`src/rtl/bcd_press_counter_pkg.sv`:
```
// Shared types and constants for the BCD press counter slice.
package bcd_press_counter_pkg;

  localparam int unsigned DIGIT_W  = 4;
  localparam logic [3:0]  BCD_ZERO = 4'd0;
  localparam logic [3:0]  BCD_NINE = 4'd9;

  // One-bit FSM encoding: RUN=0, FROZEN=1.
  typedef enum logic {
    ST_RUN    = 1'b0,
    ST_FROZEN = 1'b1
  } state_e;

  // Next value of a single BCD digit for one increment or decrement step.
  // Out-of-range codes are folded back into 0..9 so a digit can never stick at A..F.
  function automatic logic [3:0] bcd_step(input logic [3:0] d,
                                          input logic       inc,
                                          input logic       dec);
    logic [3:0] r;
    r = d;
    if (inc) begin
      r = (d >= BCD_NINE) ? BCD_ZERO : 4'(d + 4'd1);
    end else if (dec) begin
      r = ((d == BCD_ZERO) || (d > BCD_NINE)) ? BCD_NINE : 4'(d - 4'd1);
    end
    return r;
  endfunction

endpackage

```
`src/rtl/bcd_press_counter_if.sv`:
```
// Press-pulse inputs and display-side outputs of the BCD press counter.
interface bcd_press_counter_if
  import bcd_press_counter_pkg::*;
#(
  parameter int unsigned DIGITS = 4
);

  localparam int unsigned CW = DIGIT_W * DIGITS;

  logic          up_pulse;
  logic          down_pulse;
  logic          clr_pulse;
  logic          frz_pulse;
  logic [CW-1:0] count;
  logic          frozen;
  logic          wrap_evt;
  logic          at_zero;
  logic          at_max;

  // Debounce/producer side.
  modport master (
    output up_pulse, down_pulse, clr_pulse, frz_pulse,
    input  count, frozen, wrap_evt, at_zero, at_max
  );

  // Counter side.
  modport slave (
    input  up_pulse, down_pulse, clr_pulse, frz_pulse,
    output count, frozen, wrap_evt, at_zero, at_max
  );

endinterface

```
`src/rtl/bcd_press_counter_bcd_digit.sv`:
```
// One BCD digit: combinational next-value logic plus 9/0 flags for the chain.
module bcd_digit
  import bcd_press_counter_pkg::*;
(
  input  logic [3:0] cur,
  input  logic       inc,
  input  logic       dec,
  input  logic       en,
  output logic [3:0] nxt,
  output logic       is9,
  output logic       is0
);

  assign is9 = (cur == BCD_NINE);
  assign is0 = (cur == BCD_ZERO);

  // Step only when every lower digit is rolling over (en from the chain).
  always_comb begin
    nxt = cur;
    if (en) begin
      nxt = bcd_step(cur, inc, dec);
    end
  end

endmodule

```
`src/rtl/bcd_press_counter.sv`:
```
// Counts debounced up/down/clear/freeze pulses into a packed BCD value.
module bcd_press_counter
  import bcd_press_counter_pkg::*;
#(
  parameter int unsigned DIGITS = 4,
  parameter bit          WRAP   = 1'b1
)(
  input  logic                Clk190,
  input  logic                Reset,
  bcd_press_counter_if.slave  bus
);

  localparam int unsigned CW = DIGIT_W * DIGITS;

  state_e             state_q;
  state_e             state_n;
  logic [CW-1:0]      count_q;
  logic [CW-1:0]      count_n;
  logic [CW-1:0]      step_cnt;
  logic               wrap_q;
  logic               wrap_n;
  logic               op_inc;
  logic               op_dec;
  logic               op_clr;
  logic [DIGITS-1:0]  is9;
  logic [DIGITS-1:0]  is0;
  logic [DIGITS-1:0]  inc_en;
  logic [DIGITS-1:0]  dec_en;
  logic               at_max_c;
  logic               at_zero_c;

  assign at_max_c  = &is9;
  assign at_zero_c = &is0;

  // Digit array with carry/borrow enables formed as the AND of all lower flags.
  for (genvar k = 0; k < int'(DIGITS); k++) begin : g_digit
    if (k == 0) begin : g_lsd
      assign inc_en[k] = 1'b1;
      assign dec_en[k] = 1'b1;
    end else begin : g_upper
      assign inc_en[k] = &is9[k-1:0];
      assign dec_en[k] = &is0[k-1:0];
    end

    bcd_digit u_digit (
      .cur (count_q[DIGIT_W*k +: DIGIT_W]),
      .inc (op_inc),
      .dec (op_dec),
      .en  (op_inc ? inc_en[k] : dec_en[k]),
      .nxt (step_cnt[DIGIT_W*k +: DIGIT_W]),
      .is9 (is9[k]),
      .is0 (is0[k])
    );
  end

  // Priority decode: clear, then freeze toggle, then RUN-only up/down.
  always_comb begin
    state_n = state_q;
    op_inc  = 1'b0;
    op_dec  = 1'b0;
    op_clr  = 1'b0;
    wrap_n  = 1'b0;
    if (bus.clr_pulse) begin
      op_clr = 1'b1;
    end else if (bus.frz_pulse) begin
      state_n = (state_q == ST_RUN) ? ST_FROZEN : ST_RUN;
    end else if ((state_q == ST_RUN) && (bus.up_pulse ^ bus.down_pulse)) begin
      if (bus.up_pulse) begin
        // All-nines naturally rolls to zero through the carry chain.
        wrap_n = at_max_c;
        op_inc = at_max_c ? WRAP : 1'b1;
      end else begin
        // All-zeros naturally rolls to all-nines through the borrow chain.
        wrap_n = at_zero_c;
        op_dec = at_zero_c ? WRAP : 1'b1;
      end
    end
  end

  // Next count: clear wins, otherwise take the stepped digits when stepping.
  always_comb begin
    count_n = count_q;
    if (op_clr) begin
      count_n = '0;
    end else if (op_inc || op_dec) begin
      count_n = step_cnt;
    end
  end

  // State, count and boundary-event registers.
  always_ff @(posedge Clk190 or posedge Reset) begin
    if (Reset) begin
      state_q <= ST_RUN;
      count_q <= '0;
      wrap_q  <= 1'b0;
    end else begin
      state_q <= state_n;
      count_q <= count_n;
      wrap_q  <= wrap_n;
    end
  end

  assign bus.count    = count_q;
  assign bus.frozen   = (state_q == ST_FROZEN);
  assign bus.wrap_evt = wrap_q;
  assign bus.at_zero  = at_zero_c;
  assign bus.at_max   = at_max_c;

endmodule

```
`src/flat_wrapper.sv`:
```
// flat-port wrapper written by rule: the top's interface ports become plain ports
module bcd_press_counter_flat import bcd_press_counter_pkg::*;
#(
  parameter int unsigned DIGITS = 4,
  parameter bit          WRAP   = 1'b1
)
  (Clk190, Reset, bus_up_pulse, bus_down_pulse, bus_clr_pulse, bus_frz_pulse, bus_count, bus_frozen, bus_wrap_evt, bus_at_zero, bus_at_max);
  bcd_press_counter_if #(.DIGITS(DIGITS)) bus_i ();
  input  logic Clk190;
  input  logic Reset;
  input wire logic [$bits(bus_i.up_pulse)-1:0] bus_up_pulse;
  input wire logic [$bits(bus_i.down_pulse)-1:0] bus_down_pulse;
  input wire logic [$bits(bus_i.clr_pulse)-1:0] bus_clr_pulse;
  input wire logic [$bits(bus_i.frz_pulse)-1:0] bus_frz_pulse;
  output wire logic [$bits(bus_i.count)-1:0] bus_count;
  output wire logic [$bits(bus_i.frozen)-1:0] bus_frozen;
  output wire logic [$bits(bus_i.wrap_evt)-1:0] bus_wrap_evt;
  output wire logic [$bits(bus_i.at_zero)-1:0] bus_at_zero;
  output wire logic [$bits(bus_i.at_max)-1:0] bus_at_max;
  assign bus_i.up_pulse = bus_up_pulse;
  assign bus_i.down_pulse = bus_down_pulse;
  assign bus_i.clr_pulse = bus_clr_pulse;
  assign bus_i.frz_pulse = bus_frz_pulse;
  assign bus_count = bus_i.count;
  assign bus_frozen = bus_i.frozen;
  assign bus_wrap_evt = bus_i.wrap_evt;
  assign bus_at_zero = bus_i.at_zero;
  assign bus_at_max = bus_i.at_max;
  bcd_press_counter #(.DIGITS(DIGITS), .WRAP(WRAP)) u_core (.Clk190(Clk190), .Reset(Reset), .bus(bus_i));
endmodule
```
`config.mk`:
```
export PLATFORM = asap7
export DESIGN_NAME = bcd_press_counter_flat
export DESIGN_NICKNAME = d
export VERILOG_FILES = /design/src/rtl/bcd_press_counter_pkg.sv /design/src/rtl/bcd_press_counter_if.sv /design/src/rtl/bcd_press_counter_bcd_digit.sv /design/src/rtl/bcd_press_counter.sv /design/src/flat_wrapper.sv
export SDC_FILE = /design/constraint.sdc
export NUM_CORES = 1
export LEC_CHECK = 0
export BUFFER_PORTS_ARGS = -buffer_cell BUFx2_ASAP7_75t_R
export CORE_UTILIZATION = 50
export CORNER = WC
export DETAILED_ROUTE_END_ITERATION = 10
export PLACE_DENSITY = 0.75
export SLEW_MARGIN = 40
export SYNTH_ARGS = -nofsm -noshare
export SYNTH_HDL_FRONTEND = slang
export SYNTH_SLANG_ARGS = --single-unit
```
`constraint.sdc`:
```
# times in ps, capacitances in fF
create_clock -name Clk190 -period 490 [get_ports Clk190]
set_clock_uncertainty 10 [all_clocks]
set_input_delay 24.5 -clock Clk190 [delete_from_list [all_inputs] [get_ports Clk190]]
set_output_delay 24.5 -clock Clk190 [all_outputs]
set_load 0.5 [all_outputs]
```
Word-level counts from Yosys, hierarchy flattened
Cells that the tools add are included.
- register bits after elaboration: 18
- output and inout port bits: 20
- add/sub/neg operators: 8
- $lt $le $gt $ge: 8
- equality and inequality tests: 4
- muxes and demuxes: 38
- bitwise operators: 3
- reduce and logical (&&, ||, !) cells: 26
- operators by type and width (cell ; number):
    2-to-1 mux 4 bit ; 19
    2-to-1 mux 16 bit ; 2
    2-to-1 mux 1 bit ; 17
    adder 4 x 1 -> 4 bit, second input constant ; 4
    equality test 4 bit, second input constant ; 4
    greater-or-equal comparator 4 bit, second input constant ; 4
    greater-than comparator 4 bit, second input constant ; 4
    logical NOT 4 bit ; 4
    subtractor 4 x 1 -> 4 bit, second input constant ; 4
    AND reduction 3 bit ; 5
    AND reduction 2 bit ; 4
    AND reduction 4 bit ; 2
    nonzero test 2 bit ; 4
    logical OR 1 bit ; 5
    nonzero test 3 bit ; 1
    inverter 1 bit ; 2
    logical AND 1 bit ; 1
    XOR 1 bit ; 1

Depth between registers and ports, before layout
Gate-level depths: netlist of run 1.
- depth in word-level cells: 10
- depth in mapped cells: 9

By module
A second synthesis of run 1 with hierarchy kept.
- cells, all modules: 238
- area total of the unflattened synthesis: 28.241 µm²
- modules (own cells, without submodules) (module ; times used ; cells each ; area each (µm²) ; sequential area each (µm²)):
    bcd_digit ; 4 ; 39 ; 3.907 ; 0.000
    bcd_press_counter ; 1 ; 82 ; 12.612 ; 6.823

Least setup slack after synthesis of run 1
Ideal clock, no wire load.
- path kind: register to register
- start point: reg u_core.count_q[0], in the netlist u_core.bus.count[0]
- end point: reg u_core.count_q[14], in the netlist u_core.bus.count[14]
- arrival: 438.8 ps
- setup slack: 7.2 ps
- stages on the path, launching flop included: 8
- clock period less this slack: 482.8 ps
- cells stage by stage: DFFASRHQNx1 > BUFx6f > OR2x2 > OR5x1 > OR4x1 > AOI221x1 > OA211x2 > AO21x2
- cells in the longest elaborated chain, start to end: 5
- ends and longest elaborated chain (element ; line ; RTL):
    from (decl) ; bcd_press_counter.sv:17 ; logic [CW-1:0] count_q;
    from (signal assigned) ; bcd_press_counter.sv:98 ; count_q <= count_n;
    equality test 4 bit or logical NOT 4 bit (tied branches) ; bcd_press_counter_bcd_digit.sv:14, bcd_press_counter_bcd_digit.sv:15 ;
    AND reduction 3 bit (on tied branches) ; bcd_press_counter.sv:41, bcd_press_counter.sv:42 ;
    2-to-1 mux 1 bit * ; bcd_press_counter.sv:49 ; .en (op_inc ? inc_en[k] : dec_en[k]),
    nonzero test 2 bit (no source line) * ; - ;
    AND reduction 3 bit (no source line) * ; - ;
Mark *: on every way between the ends. The rest lies on a longest branch, timed or not.
A chain may end at the register's enable or synchronous reset.

Worst setup path in the final report of run 1
- start point: reg u_core.count_q[3], in the netlist u_core.bus.count[3]
- end point: out bus_at_max
- cells in the longest elaborated chain, start to end: 2
- ends and longest elaborated chain (element ; line ; RTL):
    equality test 4 bit ; bcd_press_counter_bcd_digit.sv:14 ; assign is9 = (cur == BCD_NINE);
    AND reduction 4 bit ; bcd_press_counter.sv:32 ; assign at_max_c = &is9;
    to (decl) ; flat_wrapper.sv:19 ; output wire logic [$bits(bus_i.at_max)-1:0] bus_at_max;
No other way between the ends.

==> results of run 1 <==
## what timing repair did
| action | 4_1_cts | 5_1_grt |
|---|---|---|
| gates cloned | 0 | 0 |
| gates resized for setup | 1 | 2 |
| pin swaps | 2 | 2 |
| endpoints found under the setup margin | 1 | 1 |
| hold endpoints to repair | 20 | 1 |
| hold buffers | 4 | 1 |
| setup buffers | 1 | 1 |
## final cells by class
cell class                      instances  area [um2]
Sequential cell                        18        6.82
Inverter                               27        1.24
Multi-Input combinational cell        145        15.0
Timing Repair Buffer                   48        3.60
Tap cell                               50        1.46
Fill cell                             292        18.1
Clock buffer                            4       0.394
Tie cell                               18       0.787
## power groups by stage
stage	logic (uW)	registers [uW]	clock network (uW)
floorplan	84.6	36.7	0
global placement	91.6	42.9	0
detailed placement	92.1	43.3	0
CTS	92.9	42.5	20.9
global route	98.2	43.3	22.0
finish	93.6	42.5	20.6
## layer usage
metal  up-vias  global-route usage (%)
M7           -                       0
M6           0                       0
M5           0                    2.06
M4          18                    1.81
M3         122                    14.9
M2        1140                    18.7
M1         817                       -
## state kept, by name (all words and copies together) (netlist names)
register	count
u_core.bus.frozen	1
u_core.bus.count	16
u_core.bus.wrap_evt	1
## cell families (layout without fill, tap and decap cells)
logic type | Yosys count | after routing | share of synthesized area (%)
simple gates | 83 | 83 | 30.4
other cells | 1 | 18 | 0.174
buf+inv | 49 | 79 | 13.0
flops | 18 | 18 | 27.1
xor+xnor | 9 | 9 | 5.74
compound gates | 53 | 53 | 23.6
## final timing paths
check	start	to	slack, ps	depth (start not counted)
min in group asynchronous	Reset	u_core.bus.frozen$_DFFE_PP0P_	18	4
hold reg to reg	u_core.bus.count[5]$_DFFE_PP0P_	u_core.bus.count[5]$_DFFE_PP0P_	124	2
setup reg to reg	u_core.bus.count[3]$_DFFE_PP0P_	u_core.bus.count[14]$_DFFE_PP0P_	15	8
setup / recovery	u_core.bus.count[3]$_DFFE_PP0P_	bus_at_max	-1	6
max in group asynchronous	Reset	u_core.bus.count[0]$_DFFE_PP0P_	414	4
hold / removal	bus_clr_pulse	u_core.bus.count[4]$_DFFE_PP0P_	2	3
## layout by cell type (no fill, tap or decap), drive strengths merged, types with 6 or more instances in the layout
master / n
AND3: 17
OA211: 7
OR3: 10
AND2: 12
OR4: 7
XNOR2: 7
AND4: 12
NAND2: 11
BUF: 52
TIEHI: 18
OA21: 6
INV: 27
OAI21: 10
AO21: 18
DFFASRHQN: 18
NOR2: 8
## critical path: stages (launching register included)
cell and delay [ps]:
DFFASRHQNx1 99, OR2x2 42, OR5x1 78, OR4x1 69, OR4x1 63, INVx1 16, BUFx3 24
## per-stage QoR
step | std cells | power [uW] | utilization [%] | instance area [um2]
6_report | 310 | 157 | 61.9 | 29.3
2_1_floorplan | 230 | 121 | - | 25.9
5_1_grt | 310 | 164 | 61.9 | 29.3
3_3_place_gp | 299 | 135 | 59.9 | 28.4
3_5_place_dp | 299 | 135 | 59.9 | 28.4
4_1_cts | 308 | 156 | 61.5 | 29.2
==> summary.txt, run 1 <==
Worst setup path
  – Worst Path Class, Setup: reg2out
  – Largest fanout on the critical path: 3
  – CP Capture Type: output port
  – Startpoint Class: flop
  – Critical path required time: roughly 460 ps
  – WP data arrival: about 460 ps

Logic synthesis
  – Seq/Total Area, Yosys: between 20 and 30%
  – Synthesized area: about 25 um2
  – Top-count cell post-synth: INVx1
  – Post-synth top area share: between 20% and 30%
  – Asr flop ratio synth: 100%
  – Mean post-synth cell area: 0.118 um2
  – Syn Inst Count: about 210
  – Ys flop type: DFFASRHQNx1
  – Synth Warn #: 1
  – Post-synth top cells: INVx1, DFFASRHQNx1, AND3x1
  – Register bit total from synthesis: 18
  – Largest area contributor in the synthesized netlist: DFFASRHQNx1
  – Unique masters post-synth: 33
  – Main area contributors after synthesis: DFFASRHQNx1, AND3x1, AO21x1, OAI21x1, AND4x1

Pwr
  – Sw power: about 63 uW
  – Pint: between 90 and 100 uW
  – Maximum vdd drop: 1.25 mV
  – Leakage: ~0.37 uW
  – Sw frac: around two fifths
  – P per Cell Area: approximately 5300 nW/um2
  – Clk pwr share: 13.2%
  – Flop pwr share: ~27%
  – Gate power share: 59.7%

STA
  – Final Setup Violations: 1
  – Worst rel slew slack: a little under three fifths
  – Worst-margin pin slew: between 100 and 150 ps
  – Worst Hold Margin: between 1.5 and 2 ps
  – Final Hold Viols: 0
  – PnR worst setup slack: -1.30 ps
  – RSZ-0062 raised after global routing: true
  – Final setup TNS: -1.30 ps
  – Post-layout min period: around 490 ps
  – Slew Viols, Final: 0
  – Final Cycle Share: 100%
  – Fmax: around 2000 MHz

Status
  – Status: finished with violations
  – Failing checks: setup timing

CTS
  – CTS Buf Count: 3
  – CTS Buffer Depth: 2
  – Sink Count: 18
  – Root buffer cell: BUFx2
  – CTS tree: done
  – Reg clk slew, reported paths: 47 ps
  – Max H-tree Level: 1
  – Clock latency on the worst-skew pair: about 66 ps

Routing
  – Wire per inst: ~1.6 um
  – 1st-iter DRT viols: 33
  – ANT nets after route: 0
  – 1st-pass router iterations: 4
  – Max Used Layer: M5
  – WL M3: between 200 and 250 um
  – Vias per cell: 6.76
  – DR vias: 2,097
  – DR WL M4: between 40 and 50 um
  – Post-route DRC: 0
  – WL M2: 191 um
  – Final WL: ~500 um

Layout
  – Layout cell share with drive strength beyond 1: between 30% and 40%
  – Final net count: 267
  – Ant diodes: 0
  – Layout area overhead: 16.6%

Die
  – Die area: 82.7 um2
  – Initial Utilization: between 50% and 60%
  – I/O pin total: 26
  – FP Rows: 25
  – Die Y: between 9 and 10 um
  – DIE WIDTH: a little over 9 um
  – Core area: between 40 and 50 um2

Placed design
  – Detail Placement HPWL: 368 um
  – RD Place Congestion: ~0.5
  – PortBufs: 25
  – Dpl ws: 30.3 ps

Global route
  – First-pass GRT wire length: between 800 and 900 um
  – Vias in the first global route: roughly 1,800
  – Pin count of the biggest net entering global routing: 23
  – Gr ovfl total: 0
  – GRT Total Usage: between 7 and 8%

Job
  – Max cap viols: 0

Hold path
  – Hold WC Path Type: in2reg
(Power assumes the default switching activity.)
==> inputs of run 2 (changes only) <==
==> constraint.sdc (replaced) <==
# times in ps, capacitances in fF
create_clock -name Clk190 -period 490 [get_ports Clk190]
set_clock_uncertainty 10 [all_clocks]
set_input_delay 49 -clock Clk190 [delete_from_list [all_inputs] [get_ports Clk190]]
set_output_delay 49 -clock Clk190 [all_outputs]
set_load 0.5 [all_outputs]
==> summary.txt, run 2 (synthesized netlist as in run 1, its figures left out) <==
Layout
  – Max FFs per register: 16 (unchanged)
  – Layout cell share with drive strength beyond 1: 37.1% (-0.63 points)
  – Most common cell after layout, fill and taps aside: BUFx2
  – Most frequent cells in the layout: BUFx2, INVx1, DFFASRHQNx1, TIEHIx1, AND3x1
  – Ant diodes: 0 (unchanged)
  – Non-filler cells, final: 309 (-0.32%)
  – Final Cell Area: 29.1 um2 (-0.65%)
  – Layout area overhead: 15.8%
  – Final net count: 267 (unchanged)

CTS
  – Reg clk slew, reported paths: 46 ps (-2 ps)
  – CTS Buffer Depth: 2 (unchanged)
  – Clock latency on the worst-skew pair: 65 ps (about the same)
  – CTS tree: done
  – Root buffer cell: BUFx2
  – Max H-tree Level: 1 (unchanged)
  – CTS Buf Count: 3 (unchanged)
  – Sink Count: 18 (unchanged)

Global route
  – Vias in the first global route: 1,857 (+1.1%)
  – Gr ovfl total: 0 (unchanged)
  – First-pass GRT wire length: 835 um (+2.7%)
  – Pin count of the biggest net entering global routing: 23 (unchanged)
  – GRT Total Usage: 8.06% (+0.35 points)

STA
  – Worst Hold Margin: 19.8 ps (+18.2 ps)
  – Final Cycle Share: 103% (+2.7 points)
  – Post-layout min period: 505 ps (+13.3 ps)
  – Final setup TNS: -14.6 ps (-13.3 ps)
  – Worst-margin pin slew: 136 ps (+0.794 ps)
  – Worst rel slew slack: 57.3% (-0.25 points)
  – RSZ-0062 raised after global routing: true
  – Final Setup Violations: 1 (unchanged)
  – Slew Viols, Final: 0 (unchanged)
  – Final Hold Viols: 0 (unchanged)
  – PnR worst setup slack: -14.6 ps (-13.3 ps)
  – Fmax: 1980 MHz (-2.6%)

Die
  – Core area: 47.4 um2 (unchanged)
  – FP Rows: 25 (unchanged)
  – Die area: 82.7 um2 (unchanged)
  – Initial Utilization: 53.1% (unchanged)
  – I/O pin total: 26 (unchanged)
  – DIE WIDTH: 9.09 um (unchanged)
  – Die Y: 9.09 um (unchanged)

Routing
  – WL M2: 196 um (+2.6%)
  – WL M3: 245 um (-1.6%)
  – DR WL M4: 53 um (+13%)
  – ANT nets after route: 0 (unchanged)
  – Final WL: 509 um (+1.6%)
  – Vias per cell: 6.77 (+0.13%)
  – Wire per inst: 1.65 um (+1.9%)
  – DR vias: 2,093 (-0.19%)
  – 1st-iter DRT viols: 14 (-58%)
  – 1st-pass router iterations: 3 (-1)
  – Post-route DRC: 0 (unchanged)

Placed design
  – Detail Placement HPWL: 376 um (+2.4%)
  – Cell count after placement: 300 (+0.33%)
  – PortBufs: 25 (unchanged)
  – Placed cell area: 28.5 um2 (+0.26%)
  – RD Place Congestion: 0.505 (-0.16%)

Status
  – Failing checks: setup timing
  – Status: finished with violations

Pwr
  – Gate power share: 62.0% (+2.3 points)
  – Flop pwr share: 28.3% (+1.2 points)
  – Leakage: 0.366 uW (-0.48%)
  – Sw frac: 41.3% (+1.3 points)
  – Clk pwr share: 9.7% (-3.5 points)
  – Total power: 152 uW (-2.8%)
  – Pint: 88.9 uW (-4.9%)
  – Sw power: 62.9 uW (+0.31%)
  – P per Cell Area: 5220 nW/um2 (-2.2%)
  – Maximum vdd drop: 1.28 mV (+2.1%)

Worst setup path
  – Critical path required time: 431 ps (-25 ps)
  – Largest fanout on the critical path: 2 (-1)
  – Worst Path Class, Setup: reg2out
  – Startpoint Class: flop
  – WP data arrival: 446 ps (-11 ps)
  – CP Capture Type: output port

Job
  – Max cap viols: 0 (unchanged)

Hold path
  – Hold WC Path Type: in2async
run 2: cell count changes in the layout (fill, tap and decap cells not counted):
cell	change
AND4x1	+1
AND4x2	-1
BUFx8	-1
run 2: layer usage:
layer / global-route usage (%) / part of all wire (%)
M2: 18.8 / 39
M3: 16.0 / 48
M4: 1.81 / 10
M5: 2.38 / 2.6
M6: 0 / 0
M7: 0 / 0
run 2: layout make-up:
cell class | count | area, um2
multi-input combinational | 145 | 15.0
fill | 285 | 18.2
tie | 18 | 0.787
tap | 50 | 1.46
inverter | 27 | 1.24
clock buffer | 3 | 0.219
sequential | 18 | 6.82
timing repair buffer | 48 | 3.60
run 2: what timing repair did:
item / CTS / global route
setup buffers: 4 / 2
hold buffers: 1 / 0
pin swaps: 3 / 1
gates resized for setup: 1 / 1
endpoints found under the setup margin: 1 / 3
endpoints found under the hold margin: 18 / 0
run 2: final timing paths:
path,from,end,slack (ps),depth (start not counted)
min,Reset,u_core.bus.count[12]$_DFFE_PP0P_,20,3
max reg2reg,u_core.bus.count[0]$_DFFE_PP0P_,u_core.bus.count[15]$_DFFE_PP0P_,6,8
max,u_core.bus.count[0]$_DFFE_PP0P_,bus_at_max,-15,6
min reg2reg,u_core.bus.frozen$_DFFE_PP0P_,u_core.bus.frozen$_DFFE_PP0P_,119,1
max in group asynchronous,Reset,u_core.bus.count[15]$_DFFE_PP0P_,413,3
min in group Clk190,bus_clr_pulse,u_core.bus.count[11]$_DFFE_PP0P_,29,3
run 2: power by group through the flow:
stage                     clock network (uW)  logic [uW]  registers [uW]
after floorplan                            0        84.6            36.7
after global placement                     0        91.0            43.4
after detailed placement                   0        91.7            43.7
after CTS                               15.0        92.6            42.9
after global routing                    16.0        99.6            43.9
final                                   14.7        94.4            43.2
run 2: metrics by stage:
step	setup WS [ps]	utilization [%]
final	-14.6	61.5
after global routing	-25.5	61.5
after CTS	-10.4	61.3
after detailed placement	30.3	60.1
after global placement	36.6	60.0
after floorplan	7.24	-
run 2: worst max-delay path, cell delays in order, from the launching register on:
cell         delay, ps
DFFASRHQNx1        102
OR2x2               42
OR5x1               71
OR4x1               64
OR4x1               61
INVx1               16
BUFx3               24
==> inputs of run 3 (changes only) <==
==> constraint.sdc (replaced) <==
# times in ps, capacitances in fF
create_clock -name Clk190 -period 490 [get_ports Clk190]
set_clock_uncertainty 10 [all_clocks]
set_input_delay 98 -clock Clk190 [delete_from_list [all_inputs] [get_ports Clk190]]
set_output_delay 98 -clock Clk190 [all_outputs]
set_load 0.5 [all_outputs]
==> summary.txt, run 3 (synthesized netlist as in run 1, its figures left out) <==
Worst setup path
  – R2r setup slk: 15 ps (+10 ps)
  – Startpoint Class: flop
  – CP Capture Type: output port
  – Worst Path Class, Setup: reg2out
  – Critical path required time: 382 ps (-49 ps)
  – WP data arrival: 446 ps (about the same)
  – Largest fanout on the critical path: 3 (+1)
  – R2R cell count: 7 (-1)
  – Reg-to-Reg End: u_core.bus.wrap_evt$_DFF_PP0_
  – Reg2reg start: u_core.bus.count[1]$_DFFE_PP0P_

Layout
  – Max FFs per register: 16 (unchanged)
  – Ant diodes: 0 (unchanged)
  – Most frequent cells in the layout: BUFx2, INVx1, DFFASRHQNx1, TIEHIx1, AND3x1
  – Final Util: 62.5% (+1.0 points)
  – Most common cell after layout, fill and taps aside: BUFx2
  – Layout cell share with drive strength beyond 1: 38.3% (+1.2 points)
  – Final net count: 272 (+1.9%)
  – Fill cells: 305 (+7.0%)
  – Layout area overhead: 17.7%

STA
  – Worst-margin pin slew: 139 ps (+2.08 ps)
  – Final Setup Violations: 2 (+1)
  – Worst Hold Margin: 40.7 ps (+20.9 ps)
  – Worst rel slew slack: 56.7% (-0.65 points)
  – Slew Viols, Final: 0 (unchanged)
  – Fmax: 1810 MHz (-8.9%)
  – RSZ-0062 raised after global routing: true
  – Final Hold Viols: 0 (unchanged)
  – Final Cycle Share: 113% (+10 points)
  – Post-layout min period: 554 ps (+49.1 ps)
  – PnR worst setup slack: -63.8 ps (-49.1 ps)

CTS
  – CTS Buffer Depth: 2 (unchanged)
  – Max H-tree Level: 1 (unchanged)
  – Reg clk slew, reported paths: 49 ps (+3 ps)
  – Sink Count: 18 (unchanged)
  – Hold Buf Count CTS: 0 (-1)
  – CTS tree: done
  – Clock latency on the worst-skew pair: 67 ps (about the same)
  – CTS Buf Count: 3 (unchanged)
  – Root buffer cell: BUFx2

Routing
  – Vias per cell: 6.79 (+0.19%)
  – ANT nets after route: 0 (unchanged)
  – 1st-iter DRT viols: 34 (+20)
  – 1st-pass router iterations: 4 (+1)
  – DR vias: 2,131 (+1.8%)
  – Post-route DRC: 0 (unchanged)
  – Final WL: 502 um (-1.4%)
  – Wire per inst: 1.60 um (-2.9%)

Die
  – I/O pin total: 26 (unchanged)
  – DIE WIDTH: 9.09 um (unchanged)
  – Initial Utilization: 53.1% (unchanged)
  – Die Y: 9.09 um (unchanged)
  – FP Rows: 25 (unchanged)
  – Die area: 82.7 um2 (unchanged)
  – Core area: 47.4 um2 (unchanged)

Pwr
  – Leakage: 0.376 uW (+2.7%)
  – Pint: 92.9 uW (+4.4%)
  – Sw frac: 40.9% (-0.48 points)
  – P per Cell Area: 5320 nW/um2 (+1.9%)
  – Maximum vdd drop: 1.38 mV (+8.0%)
  – Clk pwr share: 9.8% (about the same)
  – Sw power: 64.4 uW (+2.4%)
  – Flop pwr share: 26.8% (-1.5 points)
  – Gate power share: 63.4% (+1.4 points)

Job
  – Max cap viols: 0 (unchanged)

Global route
  – First-pass GRT wire length: 833 um (-0.24%)
  – Pin count of the biggest net entering global routing: 23 (unchanged)
  – Gr ovfl total: 0 (unchanged)
  – Vias in the first global route: 1,865 (+0.43%)
  – GRT Total Usage: 7.92% (-0.14 points)

Placed design
  – Detail Placement HPWL: 372 um (-1.2%)
  – RD Place Congestion: 0.508 (+0.61%)
  – PortBufs: 25 (unchanged)

Status
  – Failing checks: setup timing
  – Status: finished with violations

Hold path
  – Hold WC Path Type: in2async
==> run 3: cell types whose count changed in the layout (fill, tap and decap cells not counted) <==
cell	before	now
BUFx3	2	5
BUFx2	48	49
BUFx6f	1	2
==> run 3: how the worst max path moves through the flow <==
stage | to | slack [ps] | startpoint
finish | bus_at_max | -64 | u_core.bus.count[1]$_DFFE_PP0P_
detailed placement | bus_at_max | -2 | u_core.bus.count[3]$_DFFE_PP0P_
global placement | bus_at_max | 0.6 | u_core.bus.count[3]$_DFFE_PP0P_
CTS | bus_at_max | -65 | u_core.bus.count[3]$_DFFE_PP0P_
global route | bus_at_max | -78 | u_core.bus.count[2]$_DFFE_PP0P_
floorplan | bus_at_max | 2 | u_core.bus.count[0]$_DFFE_PP0P_
==> run 3: area by class of cell <==
class / instances / area (um2) / area share (%)
Multi-Input combinational cell: 145 / 15.0 / 50.7
Clock buffer: 3 / 0.219 / 0.738
Inverter: 27 / 1.24 / 4.18
Sequential cell: 18 / 6.82 / 23.0
Tap cell: 50 / 1.46 / 4.92
Tie cell: 18 / 0.787 / 2.66
Timing Repair Buffer: 53 / 4.08 / 13.8
==> run 3: power groups by stage <==
stage	Clock, uW	Sequential (uW)	Combinational, uW
floorplan	0	36.7	84.6
global placement	0	42.9	92.9
detailed placement	0	43.0	93.4
CTS	15.3	42.2	95.3
global route	16.6	43.0	105
finish	15.4	42.3	100
==> run 3: worst max-delay path: stages (launching register included) <==
cell and delay [ps]:
DFFASRHQNx1 101, NAND2x1 28, OR5x1 82, OR4x1 67
OR4x1 61, INVx1 16, BUFx3 24
==> run 3: per-stage QoR <==
| step | total power [uW] | TNS, ps | cell area (um2) | worst slack (ps) | std cells |
|---|---|---|---|---|---|
| 3_5_place_dp | 136 | -1.68 | 28.8 | -1.68 | 305 |
| 5_1_grt | 165 | -112 | 29.6 | -77.8 | 314 |
| 2_1_floorplan | 121 | 0 | 25.9 | 2.13 | 230 |
| 3_3_place_gp | 136 | 0 | 28.8 | 0.642 | 305 |
| 4_1_cts | 153 | -98.7 | 29.2 | -65.4 | 310 |
| 6_report | 158 | -83.2 | 29.6 | -63.8 | 314 |
==> run 3: what timing repair did <==
| item | in CTS | in global routing |
|---|---|---|
| endpoints found under the setup margin | 2 | 6 |
| setup buffers | 3 | 5 |
| hold endpoints to repair | 0 | 0 |
| pin swaps | 2 | 2 |
| resized for setup | 2 | 4 |
==> run 3: per-layer routing <==
layer	track usage (%)	wire [um]	vias up
M5	2.27	14	0
M3	15.6	244	137
M7	0	0	-
M4	1.76	51	15
M6	0	0	0
M1	-	-	826
M2	18.7	191	1153
